Note: the PDK is modified. The flow below ran on IHP SG13G2 with a modified .lib file, in which the cells' delays, pin capacitances and power were randomly rescaled. The results are therefore not those of the original IHP SG13G2. The other PDK files (.lef, .gds, wire RC) are unchanged.

==> src/rtl/etapa_busqueda_pkg.sv <==
// Shared fetch-stage definitions: instruction width, PC increment, reset PC and bubble encoding.
// Decode and hazard logic import the same constants so that all stages agree on them.
package etapa_busqueda_pkg;

    localparam int          INSTR_W      = 32;
    localparam logic [31:0] PC_INC       = 32'd4;
    localparam logic [31:0] PC_RESET_DEF = 32'h0000_0000;
    // sll $0,$0,0
    localparam logic [31:0] NOP_DEF      = 32'h0000_0000;

    // Word-aligned PC successor; wraps modulo 2^32.
    function automatic logic [31:0] pc_siguiente(input logic [31:0] pc);
        return pc + PC_INC;
    endfunction

    // Forces a byte address onto a word boundary.
    function automatic logic [31:0] alinear(input logic [31:0] dir);
        return dir & 32'hFFFF_FFFC;
    endfunction

endpackage

==> src/rtl/etapa_busqueda_if.sv <==
// Fetch-stage bundle: instruction memory port, decode-stage control and the IF/ID register outputs.
interface etapa_busqueda_if;
    import etapa_busqueda_pkg::*;

    logic [31:0]        dir;
    logic [INSTR_W-1:0] instr_mem;
    logic               stall;
    logic               flush;
    logic               salto_valido;
    logic [31:0]        destino_salto;
    logic [INSTR_W-1:0] if_id_instr;
    logic [31:0]        if_id_pc;
    logic [31:0]        if_id_pc4;
    logic               if_id_valido;

    modport master (
        output dir, if_id_instr, if_id_pc, if_id_pc4, if_id_valido,
        input  instr_mem, stall, flush, salto_valido, destino_salto
    );

    modport slave (
        input  dir, if_id_instr, if_id_pc, if_id_pc4, if_id_valido,
        output instr_mem, stall, flush, salto_valido, destino_salto
    );
endinterface

==> src/rtl/etapa_busqueda_contador_programa.sv <==
// Program counter: PC register, +4 adder and next-PC selection (redirect > stall > increment).
module contador_programa
    import etapa_busqueda_pkg::*;
#(
    parameter logic [31:0] RESET_PC = PC_RESET_DEF
) (
    input  logic        clk,
    input  logic        reset,
    input  logic        salto_valido,
    input  logic [31:0] destino_salto,
    input  logic        stall,
    output logic [31:0] pc,
    output logic [31:0] pc4
);

    logic [31:0] pc_r;
    logic [31:0] pc_sig_s;
    logic [31:0] pc4_s;

    assign pc4_s = pc_siguiente(pc_r);

    // Next-PC selection; flush does not affect the PC.
    always_comb begin
        pc_sig_s = pc4_s;
        if (salto_valido) begin
            pc_sig_s = alinear(destino_salto);
        end else if (stall) begin
            pc_sig_s = pc_r;
        end else begin
            pc_sig_s = pc4_s;
        end
    end

    // PC register with synchronous reset.
    always_ff @(posedge clk) begin
        if (reset) begin
            pc_r <= alinear(RESET_PC);
        end else begin
            pc_r <= pc_sig_s;
        end
    end

    assign pc  = pc_r;
    assign pc4 = pc4_s;

endmodule

==> src/rtl/etapa_busqueda.sv <==
// MIPS instruction-fetch stage: PC, instruction memory address and IF/ID pipeline register.
// Optional FETCH_ALIGN_CHECK_EN adds a sticky misaligned-redirect flag (error_alineacion).
module etapa_busqueda
    import etapa_busqueda_pkg::*;
#(
    parameter logic [31:0] RESET_PC  = PC_RESET_DEF,
    parameter logic [31:0] NOP_INSTR = NOP_DEF
) (
    input  logic               clk,
    input  logic               reset,
    etapa_busqueda_if.master   bus
`ifdef FETCH_ALIGN_CHECK_EN
    ,
    output logic               error_alineacion
`endif
);

    logic [31:0]        pc_s;
    logic [31:0]        pc4_s;
    logic [INSTR_W-1:0] instr_r;
    logic [31:0]        ifid_pc_r;
    logic [31:0]        ifid_pc4_r;
    logic               valido_r;
    logic [INSTR_W-1:0] instr_sig_s;
    logic [31:0]        ifid_pc_sig_s;
    logic [31:0]        ifid_pc4_sig_s;
    logic               valido_sig_s;

    contador_programa #(.RESET_PC(RESET_PC)) u_pc (
        .clk           (clk),
        .reset         (reset),
        .salto_valido  (bus.salto_valido),
        .destino_salto (bus.destino_salto),
        .stall         (bus.stall),
        .pc            (pc_s),
        .pc4           (pc4_s)
    );

    // IF/ID next value: the IF instruction is wrong-path on redirect, so it becomes a bubble.
    always_comb begin
        instr_sig_s    = bus.instr_mem;
        ifid_pc_sig_s  = pc_s;
        ifid_pc4_sig_s = pc4_s;
        valido_sig_s   = 1'b1;
        if (bus.salto_valido || (!bus.stall && bus.flush)) begin
            instr_sig_s    = NOP_INSTR;
            ifid_pc_sig_s  = 32'h0000_0000;
            ifid_pc4_sig_s = 32'h0000_0000;
            valido_sig_s   = 1'b0;
        end else if (bus.stall) begin
            instr_sig_s    = instr_r;
            ifid_pc_sig_s  = ifid_pc_r;
            ifid_pc4_sig_s = ifid_pc4_r;
            valido_sig_s   = valido_r;
        end else begin
            instr_sig_s    = bus.instr_mem;
            ifid_pc_sig_s  = pc_s;
            ifid_pc4_sig_s = pc4_s;
            valido_sig_s   = 1'b1;
        end
    end

    // IF/ID pipeline register.
    always_ff @(posedge clk) begin
        if (reset) begin
            instr_r    <= NOP_INSTR;
            ifid_pc_r  <= 32'h0000_0000;
            ifid_pc4_r <= 32'h0000_0000;
            valido_r   <= 1'b0;
        end else begin
            instr_r    <= instr_sig_s;
            ifid_pc_r  <= ifid_pc_sig_s;
            ifid_pc4_r <= ifid_pc4_sig_s;
            valido_r   <= valido_sig_s;
        end
    end

`ifdef FETCH_ALIGN_CHECK_EN
    logic error_r;

    // Sticky flag for redirects whose target is not word aligned.
    always_ff @(posedge clk) begin
        if (reset) begin
            error_r <= 1'b0;
        end else if (bus.salto_valido && (bus.destino_salto[1:0] != 2'b00)) begin
            error_r <= 1'b1;
        end else begin
            error_r <= error_r;
        end
    end

    assign error_alineacion = error_r;
`endif

    assign bus.dir          = pc_s;
    assign bus.if_id_instr  = instr_r;
    assign bus.if_id_pc     = ifid_pc_r;
    assign bus.if_id_pc4    = ifid_pc4_r;
    assign bus.if_id_valido = valido_r;

endmodule
==> src/flat_wrapper.sv <==
// flat-port wrapper written by rule: the top's interface ports become plain ports
module etapa_busqueda_flat import etapa_busqueda_pkg::*;
#(
    parameter logic [31:0] RESET_PC  = PC_RESET_DEF,
    parameter logic [31:0] NOP_INSTR = NOP_DEF
)
  (clk, reset, bus_dir, bus_if_id_instr, bus_if_id_pc, bus_if_id_pc4, bus_if_id_valido, bus_instr_mem, bus_stall, bus_flush, bus_salto_valido, bus_destino_salto);
  etapa_busqueda_if bus_i ();
  input  logic clk;
  input  logic reset;
  output wire logic [$bits(bus_i.dir)-1:0] bus_dir;
  output wire logic [$bits(bus_i.if_id_instr)-1:0] bus_if_id_instr;
  output wire logic [$bits(bus_i.if_id_pc)-1:0] bus_if_id_pc;
  output wire logic [$bits(bus_i.if_id_pc4)-1:0] bus_if_id_pc4;
  output wire logic [$bits(bus_i.if_id_valido)-1:0] bus_if_id_valido;
  input wire logic [$bits(bus_i.instr_mem)-1:0] bus_instr_mem;
  input wire logic [$bits(bus_i.stall)-1:0] bus_stall;
  input wire logic [$bits(bus_i.flush)-1:0] bus_flush;
  input wire logic [$bits(bus_i.salto_valido)-1:0] bus_salto_valido;
  input wire logic [$bits(bus_i.destino_salto)-1:0] bus_destino_salto;
  assign bus_dir = bus_i.dir;
  assign bus_if_id_instr = bus_i.if_id_instr;
  assign bus_if_id_pc = bus_i.if_id_pc;
  assign bus_if_id_pc4 = bus_i.if_id_pc4;
  assign bus_if_id_valido = bus_i.if_id_valido;
  assign bus_i.instr_mem = bus_instr_mem;
  assign bus_i.stall = bus_stall;
  assign bus_i.flush = bus_flush;
  assign bus_i.salto_valido = bus_salto_valido;
  assign bus_i.destino_salto = bus_destino_salto;
  etapa_busqueda #(.RESET_PC(RESET_PC), .NOP_INSTR(NOP_INSTR)) u_core (.clk(clk), .reset(reset), .bus(bus_i));
endmodule
==> config.mk <==
export PLATFORM = ihp-sg13g2
export DESIGN_NAME = etapa_busqueda_flat
export DESIGN_NICKNAME = d
export VERILOG_FILES = /design/src/rtl/etapa_busqueda_pkg.sv /design/src/rtl/etapa_busqueda_if.sv /design/src/rtl/etapa_busqueda_contador_programa.sv /design/src/rtl/etapa_busqueda.sv /design/src/flat_wrapper.sv
export SDC_FILE = /design/constraint.sdc
export NUM_CORES = 1
export LEC_CHECK = 0
export BUFFER_PORTS_ARGS = -buffer_cell sg13g2_buf_4
export CELL_PAD_IN_SITES_DETAIL_PLACEMENT = 2
export CELL_PAD_IN_SITES_GLOBAL_PLACEMENT = 2
export CORE_UTILIZATION = 31
export CTS_CLUSTER_SIZE = 7
export DETAILED_ROUTE_END_ITERATION = 12
export GPL_TIMING_DRIVEN = 0
export LIB_FILES = /design/modified/sg13g2_stdcell_typ_1p20V_25C.lib
export MAX_ROUTING_LAYER = Metal4
export PLACE_DENSITY_LB_ADDON = 0.1
export SLEW_MARGIN = 20
export SYNTH_ARGS = -nofsm -noshare
export SYNTH_HDL_FRONTEND = slang
export SYNTH_SLANG_ARGS = --single-unit
==> constraint.sdc <==
create_clock -name clk -period 1.1 [get_ports clk]
set_clock_uncertainty 0.15 [all_clocks]
set_input_delay 0.11 -clock clk [delete_from_list [all_inputs] [get_ports clk]]
set_output_delay 0.11 -clock clk [all_outputs]
set_load 0.02 [all_outputs]
==> ihp-sg13g2_excerpts/config.mk <==
# Excerpt of ihp-sg13g2/config.mk
# A value set with ?= is a default, which the design's own settings replace.
export DONT_USE_CELLS += \
sg13g2_lgcp_1 \
sg13g2_sighold \
sg13g2_slgcp_1 \
sg13g2_dfrbp_2
export IO_PLACER_V ?= Metal2
export IO_PLACER_H ?= Metal3
export CORE_MARGIN ?= 17.5
export PLACE_DENSITY ?= 0.65
export MIN_ROUTING_LAYER    ?= Metal2
export MAX_ROUTING_LAYER    ?= Metal5
==> ihp-sg13g2_excerpts/tech.lef <==
# Excerpt of ihp-sg13g2/lef/sg13g2_tech.lef
LAYER Metal1
  TYPE ROUTING ;
  DIRECTION HORIZONTAL ;
  PITCH 0.42 ;
  WIDTH 0.16 ;
END Metal1
LAYER Metal2
  TYPE ROUTING ;
  DIRECTION VERTICAL ;
  PITCH 0.48 ;
  WIDTH 0.20 ;
END Metal2
LAYER Metal3
  TYPE ROUTING ;
  DIRECTION HORIZONTAL ;
  PITCH 0.42 ;
  WIDTH 0.20 ;
END Metal3
LAYER Metal4
  TYPE ROUTING ;
  DIRECTION VERTICAL ;
  PITCH 0.48 ;
  WIDTH 0.20 ;
END Metal4
LAYER Metal5
  TYPE ROUTING ;
  DIRECTION HORIZONTAL ;
  PITCH 0.42 ;
  WIDTH 0.20 ;
END Metal5
# Excerpt of ihp-sg13g2/lef/sg13g2_stdcell.lef
SITE CoreSite
  CLASS CORE ;
  SIZE 0.48 BY 3.78 ;
END CoreSite
==> ihp-sg13g2_excerpts/setRC.tcl <==
# Excerpt of ihp-sg13g2/setRC.tcl
# Resistance in kohm and capacitance in pF, per um of wire. Final timing uses extracted values instead.
set_layer_rc -layer Metal2 -resistance 2.53519E-03 -capacitance 1.69121E-04
set_layer_rc -layer Metal3 -resistance 1.54329E-03 -capacitance 1.82832E-04
set_layer_rc -layer Metal4 -resistance 6.31424E-04 -capacitance 1.66454E-04
set_layer_rc -layer Metal5 -resistance 6.84051E-04 -capacitance 8.57431E-05
set_wire_rc -signal -resistance 2.07259E-03 -capacitance 1.73072E-04
set_wire_rc -clock -resistance 2.48603E-03 -capacitance 1.44812E-04
==> ihp-sg13g2_excerpts/modified/cells.lib <==
/* modified .lib: these are not the original PDK's values */
/* Excerpt of the modified library that the flow read. Cells: for some kinds of gate, the type with
   the most instances after synthesis of the first run. Some cells of the worst setup path after
   synthesis of the first run are included. Some of that path's arcs have their delay table, with
   only the index points near the path's slews and loads. Where several tables fit an arc's edges,
   the slowest sets its delay; tables that set no delay on this path are left out. The other tables
   are samples, cut to their first index points. Other cells, attributes and tables are omitted. */
/* /design/modified/sg13g2_stdcell_typ_1p20V_25C.lib (modified) */
library (sg13g2_stdcell_typ_1p20V_25C) {
  delay_model : table_lookup;
  capacitive_load_unit (1,pf);
  leakage_power_unit : "1pW";
  time_unit : "1ns";
  voltage_unit : "1V";
  nom_voltage : 1.2;
  power_lut_template (POWER_7x7ds1) {
    variable_1 : input_transition_time;
    variable_2 : total_output_net_capacitance;
  }
  lu_table_template (TIMING_DELAY_7x7ds1) {
    variable_1 : input_net_transition;
    variable_2 : total_output_net_capacitance;
  }
  power_lut_template (passive_POWER_7x1ds1) {
    variable_1 : input_transition_time;
  }
  cell (sg13g2_a21oi_1) {
    area : 9.072;
    cell_leakage_power : 67.5414;
    pin (Y) {
      direction : "output";
      function : "!((A1*A2)+B1)";
      internal_power () {
        related_pin : "B1";
        rise_power (POWER_7x7ds1) {
          index_1 ("0.0186, 0.0966");
          index_2 ("0.001, 0.0234");
          values ( \
            "0.00240321, 0.0028827", \
            "0.00233951, 0.00261601" \
          );
        }
      }
    }
    pin (A1) {
      direction : "input";
      capacitance : 0.00313448;
    }
    pin (A2) {
      direction : "input";
      capacitance : 0.00317147;
    }
    pin (B1) {
      direction : "input";
      capacitance : 0.00299342;
    }
  }
  cell (sg13g2_a21oi_2) {
    area : 14.5152;
    pin (Y) {
      direction : "output";
      function : "!((A1*A2)+B1)";
      timing () {
        related_pin : "A2";
        timing_sense : negative_unate;
        timing_type : combinational;
        cell_rise (TIMING_DELAY_7x7ds1) {
          index_1 ("0.0186, 0.0966");
          index_2 ("0.001, 0.0468");
          values ( \
            "0.0540551, 0.196866", \
            "0.0832615, 0.231987" \
          );
        }
      }
    }
    pin (A1) {
      direction : "input";
      capacitance : 0.00604556;
    }
    pin (A2) {
      direction : "input";
      capacitance : 0.00632349;
    }
    pin (B1) {
      direction : "input";
      capacitance : 0.00586571;
    }
  }
  cell (sg13g2_and2_1) {
    area : 9.072;
    cell_leakage_power : 72.9333;
    pin (X) {
      direction : "output";
      function : "(A*B)";
      timing () {
        related_pin : "A";
        timing_sense : positive_unate;
        timing_type : combinational;
        cell_rise (TIMING_DELAY_7x7ds1) {
          index_1 ("0.0186, 0.0966, 0.174");
          index_2 ("0.001, 0.0234, 0.039");
          values ( \
            "0.0490601, 0.0999607, 0.132301", \
            "0.0728805, 0.124501, 0.156785", \
            "0.0885121, 0.140744, 0.173196" \
          );
        }
      }
    }
    pin (A) {
      direction : "input";
      capacitance : 0.00239001;
    }
    pin (B) {
      direction : "input";
      capacitance : 0.00238395;
    }
  }
  cell (sg13g2_buf_1) {
    area : 7.2576;
    cell_leakage_power : 113.627;
    pin (X) {
      direction : "output";
      function : "A";
    }
    pin (A) {
      direction : "input";
      capacitance : 0.00178808;
    }
  }
  cell (sg13g2_buf_16) {
    area : 45.36;
    pin (X) {
      direction : "output";
      function : "A";
      timing () {
        related_pin : "A";
        timing_sense : positive_unate;
        timing_type : combinational;
        cell_fall (TIMING_DELAY_7x7ds1) {
          index_1 ("0.0186, 0.0966, 0.174");
          index_2 ("0.001, 0.3744, 0.624");
          values ( \
            "0.0486046, 0.0997612, 0.12729", \
            "0.0771209, 0.129274, 0.156735", \
            "0.0960544, 0.14978, 0.177333" \
          );
        }
      }
    }
    pin (A) {
      direction : "input";
      capacitance : 0.0134694;
    }
  }
  cell (sg13g2_dfrbpq_1) {
    area : 48.9888;
    cell_leakage_power : 372.677;
    pin (Q) {
      direction : "output";
      function : "IQ";
      timing () {
        related_pin : "CLK";
        timing_sense : non_unate;
        timing_type : rising_edge;
        cell_rise (TIMING_DELAY_7x7ds1) {
          index_1 ("0.0186, 0.0966, 0.174");
          index_2 ("0.001, 0.0234, 0.039, 0.0648");
          values ( \
            "0.128176, 0.181676, 0.217195, 0.276128", \
            "0.158984, 0.212956, 0.24857, 0.30721", \
            "0.180033, 0.233905, 0.26951, 0.328141" \
          );
        }
      }
    }
    pin (CLK) {
      direction : "input";
      capacitance : 0.00304665;
      internal_power () {
        rise_power (passive_POWER_7x1ds1) {
          index_1 ("0.0186, 0.0966, 0.174");
          values ( \
            "0.0100526, 0.00970106, 0.00972508" \
          );
        }
      }
    }
    pin (D) {
      direction : "input";
      capacitance : 0.00156158;
    }
    pin (RESET_B) {
      direction : "input";
      capacitance : 0.00559533;
    }
    ff (IQ,IQN) {
      clear : "RESET_B'";
      clocked_on : "CLK";
      next_state : "D";
    }
  }
  cell (sg13g2_inv_1) {
    area : 5.4432;
    cell_leakage_power : 69.3035;
    pin (Y) {
      direction : "output";
      function : "!(A)";
      timing () {
        related_pin : "A";
        timing_sense : negative_unate;
        timing_type : combinational;
        cell_rise (TIMING_DELAY_7x7ds1) {
          index_1 ("0.0186, 0.0966, 0.174");
          index_2 ("0.001, 0.0234");
          values ( \
            "0.0226212, 0.0933866", \
            "0.0438167, 0.140117", \
            "0.0544052, 0.177133" \
          );
        }
      }
    }
    pin (A) {
      direction : "input";
      capacitance : 0.00215059;
    }
  }
  cell (sg13g2_mux2_1) {
    area : 18.144;
    cell_leakage_power : 216.778;
    pin (X) {
      direction : "output";
      function : "(!S*A0)+(S*A1)";
      timing () {
        related_pin : "A0";
        timing_sense : positive_unate;
        timing_type : combinational;
        cell_rise (TIMING_DELAY_7x7ds1) {
          index_1 ("0.0186, 0.0966");
          index_2 ("0.001, 0.0234, 0.039");
          values ( \
            "0.0692086, 0.131073, 0.169959", \
            "0.100319, 0.162475, 0.201445" \
          );
        }
      }
    }
    pin (A0) {
      direction : "input";
      capacitance : 0.0030308;
    }
    pin (A1) {
      direction : "input";
      capacitance : 0.00314422;
    }
    pin (S) {
      direction : "input";
      capacitance : 0.00550484;
    }
  }
  cell (sg13g2_nand2_1) {
    area : 7.2576;
    cell_leakage_power : 66.6214;
    pin (Y) {
      direction : "output";
      function : "!(A*B)";
    }
    pin (A) {
      direction : "input";
      capacitance : 0.00219331;
    }
    pin (B) {
      direction : "input";
      capacitance : 0.00226337;
    }
  }
  cell (sg13g2_nand4_1) {
    area : 10.8864;
    pin (Y) {
      direction : "output";
      function : "!(A*B*C*D)";
      timing () {
        related_pin : "D";
        timing_sense : negative_unate;
        timing_type : combinational;
        cell_fall (TIMING_DELAY_7x7ds1) {
          index_1 ("0.0186, 0.0966, 0.174");
          index_2 ("0.001, 0.0234");
          values ( \
            "0.0929111, 0.292197", \
            "0.121849, 0.324783", \
            "0.14168, 0.351048" \
          );
        }
      }
    }
    pin (A) {
      direction : "input";
      capacitance : 0.00218198;
    }
    pin (B) {
      direction : "input";
      capacitance : 0.00228786;
    }
    pin (C) {
      direction : "input";
      capacitance : 0.00230209;
    }
    pin (D) {
      direction : "input";
      capacitance : 0.0022795;
    }
  }
  cell (sg13g2_nor2_1) {
    area : 7.2576;
    cell_leakage_power : 63.0219;
    pin (Y) {
      direction : "output";
      function : "!(A+B)";
      internal_power () {
        related_pin : "B";
        rise_power (POWER_7x7ds1) {
          index_1 ("0.0186, 0.0966");
          index_2 ("0.001, 0.0234, 0.039");
          values ( \
            "0.00182498, 0.00216632, 0.00216837", \
            "0.00175682, 0.00195938, 0.0019884" \
          );
        }
      }
    }
    pin (A) {
      direction : "input";
      capacitance : 0.00228051;
    }
    pin (B) {
      direction : "input";
      capacitance : 0.00218929;
    }
  }
  cell (sg13g2_nor4_2) {
    area : 21.7728;
    pin (Y) {
      direction : "output";
      function : "!(A+B+C+D)";
      timing () {
        related_pin : "B";
        timing_sense : negative_unate;
        timing_type : combinational;
        cell_rise (TIMING_DELAY_7x7ds1) {
          index_1 ("0.0186, 0.0966");
          index_2 ("0.001, 0.0468");
          values ( \
            "0.0829936, 0.297343", \
            "0.102782, 0.318168" \
          );
        }
      }
    }
    pin (A) {
      direction : "input";
      capacitance : 0.00431916;
    }
    pin (B) {
      direction : "input";
      capacitance : 0.00428787;
    }
    pin (C) {
      direction : "input";
      capacitance : 0.00425404;
    }
    pin (D) {
      direction : "input";
      capacitance : 0.00415048;
    }
  }
  cell (sg13g2_o21ai_1) {
    area : 9.072;
    cell_leakage_power : 93.7136;
    pin (Y) {
      direction : "output";
      function : "!((A1+A2)*B1)";
      timing () {
        related_pin : "A1";
        timing_sense : negative_unate;
        timing_type : combinational;
        cell_rise (TIMING_DELAY_7x7ds1) {
          index_1 ("0.0186, 0.0966, 0.174");
          index_2 ("0.001, 0.0234, 0.039");
          values ( \
            "0.070852, 0.237045, 0.350843", \
            "0.101069, 0.271394, 0.385492", \
            "0.120717, 0.300791, 0.415307" \
          );
        }
      }
    }
    pin (A1) {
      direction : "input";
      capacitance : 0.00252866;
    }
    pin (A2) {
      direction : "input";
      capacitance : 0.00250545;
    }
    pin (B1) {
      direction : "input";
      capacitance : 0.00240722;
    }
  }
  cell (sg13g2_or4_1) {
    area : 14.5152;
    cell_leakage_power : 107.975;
    pin (X) {
      direction : "output";
      function : "(A+B+C+D)";
      timing () {
        related_pin : "A";
        timing_sense : positive_unate;
        timing_type : combinational;
        cell_rise (TIMING_DELAY_7x7ds1) {
          index_1 ("0.0186, 0.0966, 0.174");
          index_2 ("0.001, 0.0234, 0.039");
          values ( \
            "0.068901, 0.139935, 0.185004", \
            "0.112843, 0.18372, 0.228804", \
            "0.143207, 0.215344, 0.260264" \
          );
        }
      }
    }
    pin (A) {
      direction : "input";
      capacitance : 0.00253609;
    }
    pin (B) {
      direction : "input";
      capacitance : 0.00244721;
    }
    pin (C) {
      direction : "input";
      capacitance : 0.0024151;
    }
    pin (D) {
      direction : "input";
      capacitance : 0.00233464;
    }
  }
  cell (sg13g2_tiehi) {
    area : 7.2576;
    cell_leakage_power : 36.5816;
    pin (L_HI) {
      direction : "output";
      function : "1";
    }
  }
  cell (sg13g2_xor2_1) {
    area : 14.5152;
    cell_leakage_power : 110.89;
    pin (X) {
      direction : "output";
      function : "(A^B)";
      timing () {
        related_pin : "B";
        timing_sense : positive_unate;
        timing_type : combinational;
        when : "!A";
        cell_fall (TIMING_DELAY_7x7ds1) {
          index_1 ("0.0186, 0.0966");
          index_2 ("0.001, 0.0234, 0.039");
          values ( \
            "0.063962, 0.112082, 0.139883", \
            "0.0886206, 0.137882, 0.165921" \
          );
        }
      }
    }
    pin (A) {
      direction : "input";
      capacitance : 0.00413659;
    }
    pin (B) {
      direction : "input";
      capacitance : 0.00369764;
    }
  }
}
(results with the modified .lib)
== After elaboration in Yosys (flattened, before gate mapping) ==
Cells that the tools add are included.
Word-level totals
  flip-flop bits (word level): 129
  bits of input ports: 69
  word-level logic and storage cells: 15
  output and inout bits: 129
Operators by class
  $add $sub $neg: 1
  equal/unequal tests: 1
  reduce and logical (&&, ||, !) cells: 5
  mux-type cells: 2
Operator list (count)
  two-way mux 32 bit: 2
  adder 32 x 3 -> 32 bit (second input constant): 1
  OR reduction 2 bit: 2
  inequality test 2 x 1 -> 1 bit (second input constant): 1
  logical AND 1 bit: 1
  zero test 1 bit: 1
  logical OR 1 bit: 1

== Depth between registers and ports, before layout ==
Gate-level depths: netlist of the first run.
  depth after elaboration: 4
  mapped depth: 8
  gate-level depth less buffers: 5

== Modules after synthesis ==
A second synthesis of the first run with hierarchy kept.
Unflattened totals
  cells, all modules: 717
  area, all modules: 12405.1 µm²
By module, submodules not included
  etapa_busqueda: instances 1, area an instance 8426.1 µm², cells each 434
  contador_programa: instances 1, area an instance 3979.0 µm², cells each 283

== Worst setup path after synthesis of the first run ==
OpenSTA, ideal clock, no wires.
  path kind: register to register
  start: register u_core.u_pc.pc_r[5] (netlist: u_core.u_pc.pc[5])
  end: register u_core.ifid_pc4_r[25] (netlist: u_core.bus.if_id_pc4[25])
  buffers on the path: 3
  arrival time: 955 ps
  clock period less this slack: 1206 ps
  cell stages (with the launch flop): 9
  library setup time: 101 ps
  slack: -106 ps
  cells stage by stage: dfrbpq_1 > buf_16 > nand3_1 > buf_4 > buf_16 > nor4_2 > nand4_1 > xor2_1 > a21oi_2
On the way
  longest elaborated chain between the ends: 1
Ends and longest elaborated chain
  from (decl): line etapa_busqueda_contador_programa.sv:16  | logic [31:0] pc_r;
  from (signal assigned): line etapa_busqueda_contador_programa.sv:37  | pc_r <= alinear(RESET_PC);
  from (signal assigned): line etapa_busqueda_contador_programa.sv:39  | pc_r <= pc_sig_s;
  adder 32 x 3 -> 32 bit: line etapa_busqueda_pkg.sv:13  | return pc + PC_INC;
  to (signal assigned): line etapa_busqueda.sv:73  | ifid_pc4_r <= ifid_pc4_sig_s;
  to (decl): line etapa_busqueda.sv:22  | logic [31:0] ifid_pc4_r;
No other way between the ends.
A chain may end at the register's enable or synchronous reset.

== Worst setup path in the final report of the first run ==
  start: register u_core.u_pc.pc_r[7] (netlist: u_core.u_pc.pc[7])
  end: register u_core.ifid_pc4_r[25] (netlist: u_core.bus.if_id_pc4[25])
The elaborated chain is that of the path after synthesis.

== Cells and area after synthesis of the first run, for the excerpt's cell types ==
Instances and area
  dfrbpq_1: count 123, area 6025.6 µm²
  a21oi_1: count 117, area 1061.4 µm²
  nor2_1: count 77, area 558.8 µm²
  buf_1: count 59, area 428.2 µm²
  and2_1: count 50, area 453.6 µm²
  nand2_1: count 47, area 341.1 µm²
  o21ai_1: count 43, area 390.1 µm²
  xor2_1: count 29, area 420.9 µm²
  nand4_1: count 17, area 185.1 µm²
  inv_1: count 7, area 38.1 µm²
  nor4_2: count 5, area 108.9 µm²
  buf_16: count 2, area 90.7 µm²
  or4_1: count 2, area 29.0 µm²
  mux2_1: count 1, area 18.1 µm²
  a21oi_2: count 1, area 14.5 µm²
  tiehi: count 1, area 7.3 µm²
  other types (19): count 119, area 1320.8 µm²
  all cells: count 700, area 11492.4 µm²

== Cell delays on the worst setup path before layout of the first run ==
OpenSTA, ideal clock, no wires.
Start of the path
  path kind: register to register
  clock arrival at the launching flip-flop: 0.0000 ns
Arcs
  dfrbpq_1: pins CLK to Q, edge in and out rise to rise, input slew 0.0000 ns, output load 0.0337 pF, cell delay 0.1976 ns
  buf_16: pins A to X, edge in and out rise to rise, input slew 0.1184 ns, output load 0.0186 pF, cell delay 0.0801 ns
  nand3_1: pins B to Y, edge in and out rise to fall, input slew 0.0181 ns, output load 0.0028 pF, cell delay 0.0717 ns
  buf_4: pins A to X, edge in and out fall to fall, input slew 0.0620 ns, output load 0.0198 pF, cell delay 0.0742 ns
  buf_16: pins A to X, edge in and out fall to fall, input slew 0.0242 ns, output load 0.0309 pF, cell delay 0.0548 ns
  nor4_2: pins B to Y, edge in and out fall to rise, input slew 0.0169 ns, output load 0.0150 pF, cell delay 0.1480 ns
  nand4_1: pins D to Y, edge in and out rise to fall, input slew 0.1475 ns, output load 0.0036 pF, cell delay 0.1593 ns
  xor2_1: pins B to X, edge in and out fall to fall, input slew 0.0951 ns, output load 0.0062 pF, cell delay 0.0996 ns
  a21oi_2: pins A2 to Y, edge in and out fall to rise, input slew 0.0542 ns, output load 0.0016 pF, cell delay 0.0691 ns
At the end point
  arrival time: 0.9546 ns
  data required time: 0.8491 ns
  slack: -0.1055 ns

(results with the modified .lib)
==> summary.md, run 1 <==
| Metric | Value |
|---|---|
| VDD IR-drop max | `32.6 mV` |
| Register area share after synthesis | `52.4%` |
| Setup violations, final | `44` |
| Worst Hold Class | `input pin to flip-flop` |
| Compound-Gate Fraction of Synth Area | `13.1%` |
| Switching share of total power | `19.5%` |
| Post-route cell area | `0.0192 sq mm` |
| RSZ-0062 raised after global routing | `true` |
| CTS sink cnt | `123` |
| Io pins | `198` |
| Tot Pwr | `12300 uW` |
| Critical Path AT | `1330 ps` |
| CP Max Fanout | `5` |
| PortBufs | `188` |
| ANT cells | `0` |
| Worst r2r src | `u_core.u_pc.pc[7]` |
| Worst-Skew Late Latency | `250 ps` |
| CORE AREA | `0.0363 sq mm` |
| Fmax | `750 MHz` |
| Final min period | `1330 ps` |
| Pins Over Slew Limit | `0` |
| Sequential share of power | `46.9%` |
| Number of core rows | `50` |
| Comb power frac | `9.4%` |
| Detailed Routing Iterations Pass 1 | `4` |
| Syn Area/Cell | `16.4 sq um` |
| First-pass GRT wire length | `58100 um` |
| Maxcap violations | `0` |
| Final Cycle Share | `121%` |
| CP Data Required Time | `1100 ps` |
| DRT antenna net count | `0` |
| Drt drc | `0` |
| Mux cell area share after synthesis | `0.158%` |
| Clk pin slew, worst setup/hold paths | `20 ps` |
| Post-synthesis cell area | `0.0115 sq mm` |
| Outcome | `finished with violations` |
| Core Util, Final | `52.9%` |
| Die width | `228 um` |
| GR Overflow Total | `0` |
| Nets@finish | `1317` |
| Dpl hpwl | `29300 um` |
| DRT iter0 DRCs | `246` |
| DR vias/cell | `5.29` |
| Fill count | `2223` |
| Leak | `0.843 uW` |
| Gate Count Post-Synth | `700` |
| Simple-gate share of the synthesized area | `21.3%` |
| Pins over their fanout limit | `1` |
| Yosys cell types | `35` |
| Worst setup path end | `u_core.bus.if_id_pc4[25]` |
| Routed Metal2 length | `22000 um` |
| GRT Util Overall | `14.0%` |
| Placed Area | `0.0156 sq mm` |
| CTS buffer count | `49` |
| FF+latch count, synth | `123` |
| Footprint of the multi-input gates | `0.00488 sq mm` |
| CP Class | `flip-flop to flip-flop` |
| Ys Warns | `1` |
| Crit path from | `u_core.u_pc.pc[7]` |
| Total Routed Length | `41000 um` |
| P_int | `9890 uW` |
| CP Launch Type | `flip-flop` |
| Initial core utilization | `31.7%` |
| Die height | `228 um` |
| Routed Metal4 length | `787 um` |
| Vias in the first global route | `7376` |
| Initial antenna violation count | `0` |
| Register Area | `0.00606 sq mm` |
| CTS tree | `done` |
| PD cells | `640 mW/mm^2` |
| Measured slew at the worst slew-check pin | `238 ps` |
| Largest family of logic cells by synthesized area | `simple AND/OR/NAND/NOR gates` |
| Final Hold Violating Endpoints | `0` |
| Worst r2r dst | `u_core.bus.if_id_pc4[25]` |
| Failing checks | `max-fanout violations, negative setup slack` |
| Metal3 wire length | `18200 um` |
| Final GP Congestion | `0.633` |
| Fraction of layout instances using a drive strength above 1 | `29.2%` |
| Worst reg2reg path depth | `10` |
| Tap cell count | `0` |
| Root buffer selected by CTS | `buf_8` |
| Largest net degree at the start of global routing | `17` |
| R2r setup slk | `-230 ps` |
| Post-synthesis xor/xnor area fraction | `5.94%` |
| Die area | `0.0518 sq mm` |
| Prevailing post-synth register cell | `dfrbpq_1` |
| Switching pwr | `2390 uW` |
| Via count | `6638` |
| Slew margin rel. | `90.5%` |
| Setup crit end kind | `flip-flop` |
| Clk buf depth | `3` |
| Synth-to-layout area growth | `66.9%` |
| H-tree Lvls | `5` |
| Clock power frac | `43.7%` |
| Drt wl/cell | `32.7 um` |
| Final setup margin | `-233 ps` |
-- layer usage --
| layer | part of all wire [%] | track usage [%] | vias up |
|---|---|---|---|
| Metal2 | 54 | 24.4 | 3142 |
| Metal1 | - | - | 3413 |
| Metal4 | 1.9 | 0.0930 | 0 |
| Metal3 | 44 | 16.8 | 83 |
| Metal5 | 0 | - | - |
-- power by group through the flow --
| stage | combinational, uW | sequential [uW] | clock [uW] |
|---|---|---|---|
| after floorplan | 408 | 5850 | 0 |
| after global placement | 930 | 5790 | 0 |
| after detailed placement | 982 | 5790 | 0 |
| after CTS | 1120 | 5760 | 5420 |
| after global routing | 1270 | 5780 | 5660 |
| final | 1160 | 5770 | 5360 |
-- registers in the layout, summed over array words and instances, names as in the netlist --
register	count
u_core.bus.if_id_valido	1
u_core.bus.if_id_pc4	30
u_core.bus.if_id_instr	32
u_core.bus.if_id_pc	30
u_core.u_pc.pc	30
-- timing repair --
item,4_1_cts,5_1_grt
resized for setup,47,56
hold buffers,65,0
hold endpoints to repair,64,0
setup endpoints to repair,89,74
pin swaps,47,43
setup buffers,46,45
-- cell usage after synthesis (all sizes together), types with 4 or more instances --
cell type,n,area share [%]
nor2,77,4.9
xnor2,18,2.3
a21oi,118,9.4
and2,50,3.9
nand3,20,1.6
nor2b,15,1.2
nor3,13,1.2
and3,4,0.44
and4,4,0.51
inv,7,0.33
nand4,17,1.6
buf,82,6.7
o21ai,43,3.4
nand2,48,3.1
nand2b,7,0.55
nor4,12,1.6
dfrbpq,123,52
xor2,29,3.7
-- worst min-delay path by stage --
stage                     depth (start not counted)                        to               startpoint
after detailed placement                          2   u_core.bus.if_id_pc4[2]  u_core.bus.if_id_pc4[2]
after global placement                            2   u_core.bus.if_id_pc4[2]  u_core.bus.if_id_pc4[2]
after CTS                                         4  u_core.bus.if_id_pc4[31]                    reset
after floorplan                                   2        u_core.u_pc.pc[13]    bus_destino_salto[13]
final                                             4  u_core.bus.if_id_pc4[31]                    reset
after global routing                              4  u_core.bus.if_id_pc4[31]                    reset
-- cell families after synthesis --
| logic type | count (synthesis) |
|---|---|
| other | 2 |
| DFF | 123 |
| muxes | 1 |
| and+or+nand+nor | 274 |
| xor gates and xnor gates | 47 |
| buffers and inverters | 89 |
| AOI/OAI and AO/OA | 164 |
-- critical path, cell delays in order (launching register included) --
cell and delay, ps:
dfrbpq_2 180, nand4_1 130, buf_2 90, buf_2 60, buf_2 50, nor4_2 150
buf_2 100, buf_1 50, nand4_1 100, xor2_1 110, a21oi_2 70
-- per-stage QoR --
stage / TNS, ps / hold WS [ps] / cells / worst slack [ps]
3_3_place_gp: -19100 / 75.6 / 1015 / -356
5_1_grt: -9250 / 40.5 / 1254 / -288
2_1_floorplan: -174 / 40.1 / 827 / -23.4
3_5_place_dp: -30350 / 76.8 / 1059 / -480
6_report: -5740 / 28.1 / 1254 / -233
4_1_cts: -4100 / 14.6 / 1221 / -162
-- area by class of cell --
type / instances / share of cell area, %
sequential: 123 / 31.6
timing repair buffer: 381 / 25.8
multi-input combinational: 486 / 25.5
clock buffer: 57 / 8.33
tie: 129 / 4.88
buffer: 71 / 3.75
inverter: 7 / 0.199
-- placed cells by master (no fill, tap or decap), types with 20 or more instances in the layout --
master	n
xor2_1	29
nor2_1	71
and2_1	48
buf_2	28
o21ai_1	43
dlygate4sd3_1	65
nand3_1	20
buf_4	201
a21oi_1	107
nand2_1	36
dfrbpq_1	105
buf_8	46
buf_1	150
tiehi	123
Note: power is estimated with default switching activity, not from simulation.
==> run 2: changes to the inputs <==
BUFFER_PORTS_ARGS = not set   (was -buffer_cell sg13g2_buf_4)
CORE_UTILIZATION = 40   (was 31)
DONT_BUFFER_PORTS = 1   (was not set)
clock period = 1.4 ns   (was 1.1 ns; I/O delays follow)
(results with the modified .lib)
==> run 2 against run 1 <==
Compared with the run above: the run ends with max-fanout violations unresolved; worst setup slack better by 260 ps; routed wire length down 7.8%; power down 23%; critical path type unchanged; largest power group unchanged.
==> summary.md, run 2 (same netlist as run 1, synthesis figures left out) <==
| Metric | Value |
|---|---|
| Outcome | `finished with violations` |
| Failing checks | `max-fanout violations` |
| Worst reg2reg path depth | `10` |
| Vias in the first global route | `6533` |
| Initial antenna violation count | `0` |
| Root buffer selected by CTS | `buf_8` |
| DRT iter0 DRCs | `319` |
| Fraction of layout instances using a drive strength above 1 | `12.4%` |
| Routed Metal2 length | `20500 um` |
| HP Start | `bus_salto_valido` |
| ANT cells | `0` |
| Worst r2r src | `u_core.u_pc.pc[14]` |
| Leak | `0.587 uW` |
| CP Launch Type | `flip-flop` |
| Drt wl/cell | `36.8 um` |
| Metal3 wire length | `16800 um` |
| Io pins | `198` |
| GR Overflow Total | `0` |
| Worst r2r dst | `u_core.u_pc.pc[30]` |
| R2r setup slk | `20 ps` |
| Slew margin rel. | `89.9%` |
| Placed Area | `0.0127 sq mm` |
| Final GP Congestion | `0.672` |
| Nets@finish | `1094` |
| Hold worst-path end | `u_core.u_pc.pc[22]` |
| Maxcap violations | `0` |
| Routed Metal4 length | `524 um` |
| Detailed Routing Iterations Pass 1 | `4` |
| Initial core utilization | `40.9%` |
| Max FFs per register | `32` |
| Number of core rows | `44` |
| CTS sink cnt | `123` |
| Final min period | `1380 ps` |
| Clk buf depth | `3` |
| CTS buffer count | `49` |
| Die height | `205 um` |
| CP Max Fanout | `7` |
| Hold Path Depth | `3` |
| Dpl hpwl | `27500 um` |
| CTS tree | `done` |
| DR vias/cell | `5.83` |
| Fmax | `727 MHz` |
| RSZ-0062 raised after global routing | `true` |
| Final setup margin | `24.3 ps` |
| Crit path from | `u_core.u_pc.pc[14]` |
| Setup crit end kind | `flip-flop` |
| Post-route cell area | `0.0159 sq mm` |
| Via count | `5991` |
| Final Hold Violating Endpoints | `0` |
| CP Data Required Time | `1390 ps` |
| VDD IR-drop max | `13.8 mV` |
| Most frequent cells in the layout | `buf_1, tiehi, a21oi_1, dfrbpq_1, nor2_1` |
| First-pass GRT wire length | `54900 um` |
| CORE AREA | `0.0281 sq mm` |
| Pre-CTS WS | `-221 ps` |
| PortBufs | `0` |
| Worst Hold Class | `input pin to flip-flop` |
| Setup violations, final | `0` |
| Die area | `0.0418 sq mm` |
| Pins over their fanout limit | `1` |
| Clk pin slew, worst setup/hold paths | `20 ps` |
| Measured slew at the worst slew-check pin | `252 ps` |
| Final non-filler cell total | `1028` |
| Placed insts | `871` |
| Final Cycle Share | `98.3%` |
| Worst-Skew Late Latency | `250 ps` |
| Pins Over Slew Limit | `0` |
| Critical Path AT | `1370 ps` |
| PD cells | `595 mW/mm^2` |
| CP Class | `flip-flop to flip-flop` |
| GRT Util Overall | `16.6%` |
| Drt drc | `0` |
| Total Routed Length | `37800 um` |
| DRT antenna net count | `0` |
| Tap cell count | `0` |
| Most common cell after layout, fill and taps aside | `buf_1` |
| H-tree Lvls | `5` |
| Die width | `205 um` |
| Largest net degree at the start of global routing | `17` |
| Fill count | `1683` |
| Synth-to-layout area growth | `38.0%` |
## run 2: area by class of cell
class,instances,area [sq um],share of cell area (%)
Sequential cell,123,6050,38.1
Multi-Input combinational cell,486,4720,29.8
Timing Repair Buffer,148,1730,10.9
Clock buffer,54,1580,9.94
Tie cell,129,936,5.90
Buffer,81,807,5.09
Inverter,7,38.1,0.240
## run 2: worst max path at each step
stage	slack [ps]	endpoint	depth (start not counted)
final	20	u_core.u_pc.pc[30]	10
after detailed placement	-220	u_core.bus.if_id_pc4[26]	9
after global routing	-70	u_core.bus.if_id_pc4[26]	9
after CTS	5	u_core.bus.if_id_pc4[26]	9
after global placement	-60	u_core.bus.if_id_pc4[29]	7
after floorplan	190	u_core.bus.if_id_pc4[25]	8
## run 2: worst max-delay path, stage by stage, from the launching register on
cell and delay [ps]:
dfrbpq_2 180, buf_8 70, nand4_1 110, buf_2 90
nor4_2 130, buf_2 100, buf_8 60, buf_1 60
nand3_1 110, xor2_1 110, a21oi_2 100
## run 2: stage by stage
stage               setup TNS, ps  hold slack [ps]  util [%]  total power, uW
floorplan                       0             70.1         -             4900
global route                 -393             8.27      56.4             9710
finish                          0             8.41      56.4             9430
global placement             -133             72.8      44.2             5040
detailed placement          -3930             80.1      45.3             5100
CTS                             0             3.48      55.6             9400
## run 2: layer usage
metal   vias up  global-route usage (%)  share of wire [%]
Metal1     2968                       -                  -
Metal2     2944                    30.1                 54
Metal3       79                    18.8                 44
Metal4        0                   0.298                1.4
Metal5        -                       -                  0
## run 2: power breakdown
part | total, uW | internal [uW] | switching [uW]
Sequential | 4610 | 4480 | 138
Combinational | 621 | 249 | 373
Clock | 4200 | 2870 | 1330
Total | 9430 | 7590 | 1840
## run 2: timing repair
action	CTS	global route
endpoints found under the setup margin	39	33
pin swaps	10	16
endpoints found under the hold margin	63	0
hold buffers	67	0
resized for setup	24	20
setup buffers	17	20
==> run 3: changes to the inputs <==
ABC_AREA = 1   (was not set)
CORE_UTILIZATION = 38   (was 40)
(results with the modified .lib)
==> run 3 against run 2 <==
Compared with the run above: the run ends with max-fanout violations, negative setup slack unresolved; largest cell class unchanged; synthesized cell count decreased by 3.0%; register-to-register slack got worse by 810 ps; die area decreased by 2.8%; sequential power about the same; largest power group unchanged; cell count decreased by 2.3%.
==> summary.md, run 3 <==
| Metric | Value |
|---|---|
| Outcome | `finished with violations` |
| Failing checks | `max-fanout violations, negative setup slack` |
| Die height | `202 um` |
| Worst stage delay on the critical path | `200 ps` |
| Fraction of layout instances using a drive strength above 1 | `16.6%` |
| Fill count | `1641` |
| GRT Util Overall | `17.2%` |
| Max FFs per register | `32` |
| Synth cell count leaders | `dfrbpq_1, nor2_1, a21oi_1, nand2_1, inv_1` |
| Clock power frac | `45.4%` |
| ANT cells | `0` |
| CP Data Required Time | `1400 ps` |
| Tap cell count | `0` |
| VDD IR-drop max | `13.4 mV` |
| H-tree Lvls | `5` |
| Final min period | `2180 ps` |
| PortBufs | `0` |
| P_int | `7520 uW` |
| FF+latch count, synth | `123` |
| DRT antenna net count | `0` |
| Measured slew at the worst slew-check pin | `246 ps` |
| Final setup margin | `-783 ps` |
| DRT iter0 DRCs | `321` |
| Compound-Gate Fraction of Synth Area | `13.7%` |
| Worst-Skew Late Latency | `250 ps` |
| Tot Pwr | `9410 uW` |
| Io pins | `198` |
| GR Overflow Total | `0` |
| RSZ-0062 raised after global routing | `true` |
| Total Routed Length | `38100 um` |
| Leak | `0.569 uW` |
| Pins over their fanout limit | `1` |
| Comb power frac | `5.8%` |
| CORE AREA | `0.0270 sq mm` |
| Prevailing post-synth register cell | `dfrbpq_1` |
| Final GP Congestion | `0.644` |
| Gate Count Post-Synth | `679` |
| Via count | `5842` |
| Most common cell in the netlist | `dfrbpq_1` |
| Most frequent cells in the layout | `tiehi, buf_1, dfrbpq_1, nand2_1, a21oi_1` |
| Die width | `202 um` |
| Nets@finish | `1068` |
| Synth area leader | `dfrbpq_1` |
| Pins Over Slew Limit | `0` |
| Maxcap violations | `0` |
| Post-synthesis xor/xnor area fraction | `0.964%` |
| Root buffer selected by CTS | `buf_8` |
| Syn Area/Cell | `15.5 sq um` |
| CTS sink cnt | `123` |
| Largest family of logic cells by synthesized area | `simple AND/OR/NAND/NOR gates` |
| Dpl hpwl | `25300 um` |
| Final Cycle Share | `156%` |
| Clk buf depth | `3` |
| Number of core rows | `43` |
| Register area share after synthesis | `57.2%` |
| Fmax | `458 MHz` |
| Clk pin slew, worst setup/hold paths | `20 ps` |
| Post-synthesis cell area | `0.0105 sq mm` |
| Setup crit end kind | `flip-flop` |
| Critical Path AT | `2190 ps` |
| Sequential share of power | `48.8%` |
| Slew margin rel. | `90.2%` |
| Initial antenna violation count | `0` |
| CP Class | `flip-flop to flip-flop` |
| DR vias/cell | `5.82` |
| CP Max Fanout | `4` |
| Synth-to-layout area growth | `42.5%` |
| Crit path cell chain | `inv_1 > nor4_2 > nand3_1 > buf_2 > nor4_2 > buf_2 > nand2_2 > nor4_2 > buf_2 > nand2_2 > nor4_2 > nand2_2 > nor4_2 > nand2_2 > nor3_2 > buf_1 > xnor2_1 > nor3_2 > nor2_2 > inv_2` |
| Mux cell area share after synthesis | `0%` |
| Critical Path Most Common Cell | `nor4_2` |
| Vias in the first global route | `6412` |
| Largest net degree at the start of global routing | `17` |
| Drt drc | `0` |
| CTS tree | `done` |
| CP max stage cell | `dfrbpq_2` |
| Simple-gate share of the synthesized area | `19.8%` |
| Drt wl/cell | `37.9 um` |
| Worst Hold Class | `input pin to flip-flop` |
| Switching pwr | `1890 uW` |
| Initial core utilization | `39.1%` |
| PD cells | `626 mW/mm^2` |
| Switching share of total power | `20.1%` |
| Ys Warns | `1` |
| First-pass GRT wire length | `54700 um` |
| CP Launch Type | `flip-flop` |
| Final hold slack | `15.4 ps` |
| CP bufs+invs | `6` |
| CTS buffer count | `49` |
| Setup violations, final | `42` |
| Post-synth top area share | `57.2%` |
| Detailed Routing Iterations Pass 1 | `4` |
| Most common cell after layout, fill and taps aside | `tiehi` |
| Yosys cell types | `21` |
| Ranking of synthesized cells by area | `dfrbpq_1, a21oi_1, nor2_1` |
| Worst path top cell family by delay | `simple AND/OR/NAND/NOR gates` |
| Final Hold Violating Endpoints | `0` |
| Die area | `0.0406 sq mm` |
## run 3: changes by cell type in the layout (fill, tap and decap cells not counted), sizes merged, moves of 11 or more
cell / delta
nand3: -18
a21oi: -19
nor2: +36
xnor2: -11
a22oi: +49
buf: -24
and2: -50
o21ai: -42
nand2: +56
inv: +81
nand4: -17
nor3: +15
xor2: -29
## run 3: per-stage QoR
step	cells	worst slack, ps	setup TNS (ps)	utilization, %	cell area [sq um]
after floorplan	806	-420	-7230	-	11500
after global placement	806	-859	-25260	42.6	11500
after detailed placement	847	-912	-37340	43.7	11800
after CTS	1019	-732	-26190	55.0	14900
after global routing	1004	-953	-27440	55.7	15000
final	1004	-783	-21380	55.7	15000
## run 3: final cells by class
class                   instances  area (sq um)  share of cell area [%]
flip-flops and latches        123          6030                    40.2
multi-input cells             415          3930                    26.1
repair buffers                142          1640                    10.9
clock buffers                  56          1590                    10.6
tie cells                     129           936                    6.23
inverters                      88           519                    3.45
plain buffers                  51           372                    2.48
## run 3: kinds of logic (layout without fill, tap and decap cells)
family                 Yosys count  after routing
AO/OA/AOI/OAI                  150            150
XOR/XNOR                         7              7
buffers and inverters          139            337
flip-flops                     123            123
other                            2            129
AND/OR/NAND/NOR                258            258
## run 3: final timing paths
path	from	endpoint	slack, ps	cells past startpoint
max	u_core.u_pc.pc[6]	u_core.u_pc.pc[28]	-780	20
min	bus_destino_salto[16]	u_core.u_pc.pc[16]	20	4
max reg2reg	u_core.u_pc.pc[6]	u_core.u_pc.pc[28]	-780	20
min reg2reg	u_core.bus.if_id_pc4[23]	u_core.bus.if_id_pc4[23]	170	2
## run 3: metal layers
metal / track usage [%] / routed length [um] / vias up
Metal4: 0.618 / 1200 / 0
Metal2: 32.2 / 20900 / 2897
Metal3: 18.4 / 16000 / 131
Metal1: - / - / 2814
Metal5: - / 0 / -
## run 3: power groups by stage
| stage | sequential [uW] | combinational (uW) | clock [uW] |
|---|---|---|---|
| 2_1_floorplan | 4570 | 258 | 0 |
| 3_3_place_gp | 4610 | 348 | 0 |
| 3_5_place_dp | 4620 | 396 | 0 |
| 4_1_cts | 4590 | 494 | 4180 |
| 5_1_grt | 4600 | 610 | 4470 |
| 6_report | 4590 | 546 | 4270 |
## run 3: tightest hold or removal path, delay by kind of cell
kind / cells / cell delay [ps]
compound gates: 2 / 130
buf+inv: 2 / 80
## run 3: timing repair
item                                    4_1_cts  5_1_grt
hold buffers                                 57        0
setup buffers                                59       25
pin swaps                                    11       18
endpoints found under the setup margin       76       89
endpoints found under the hold margin        56        0
gates resized for setup                      21       62
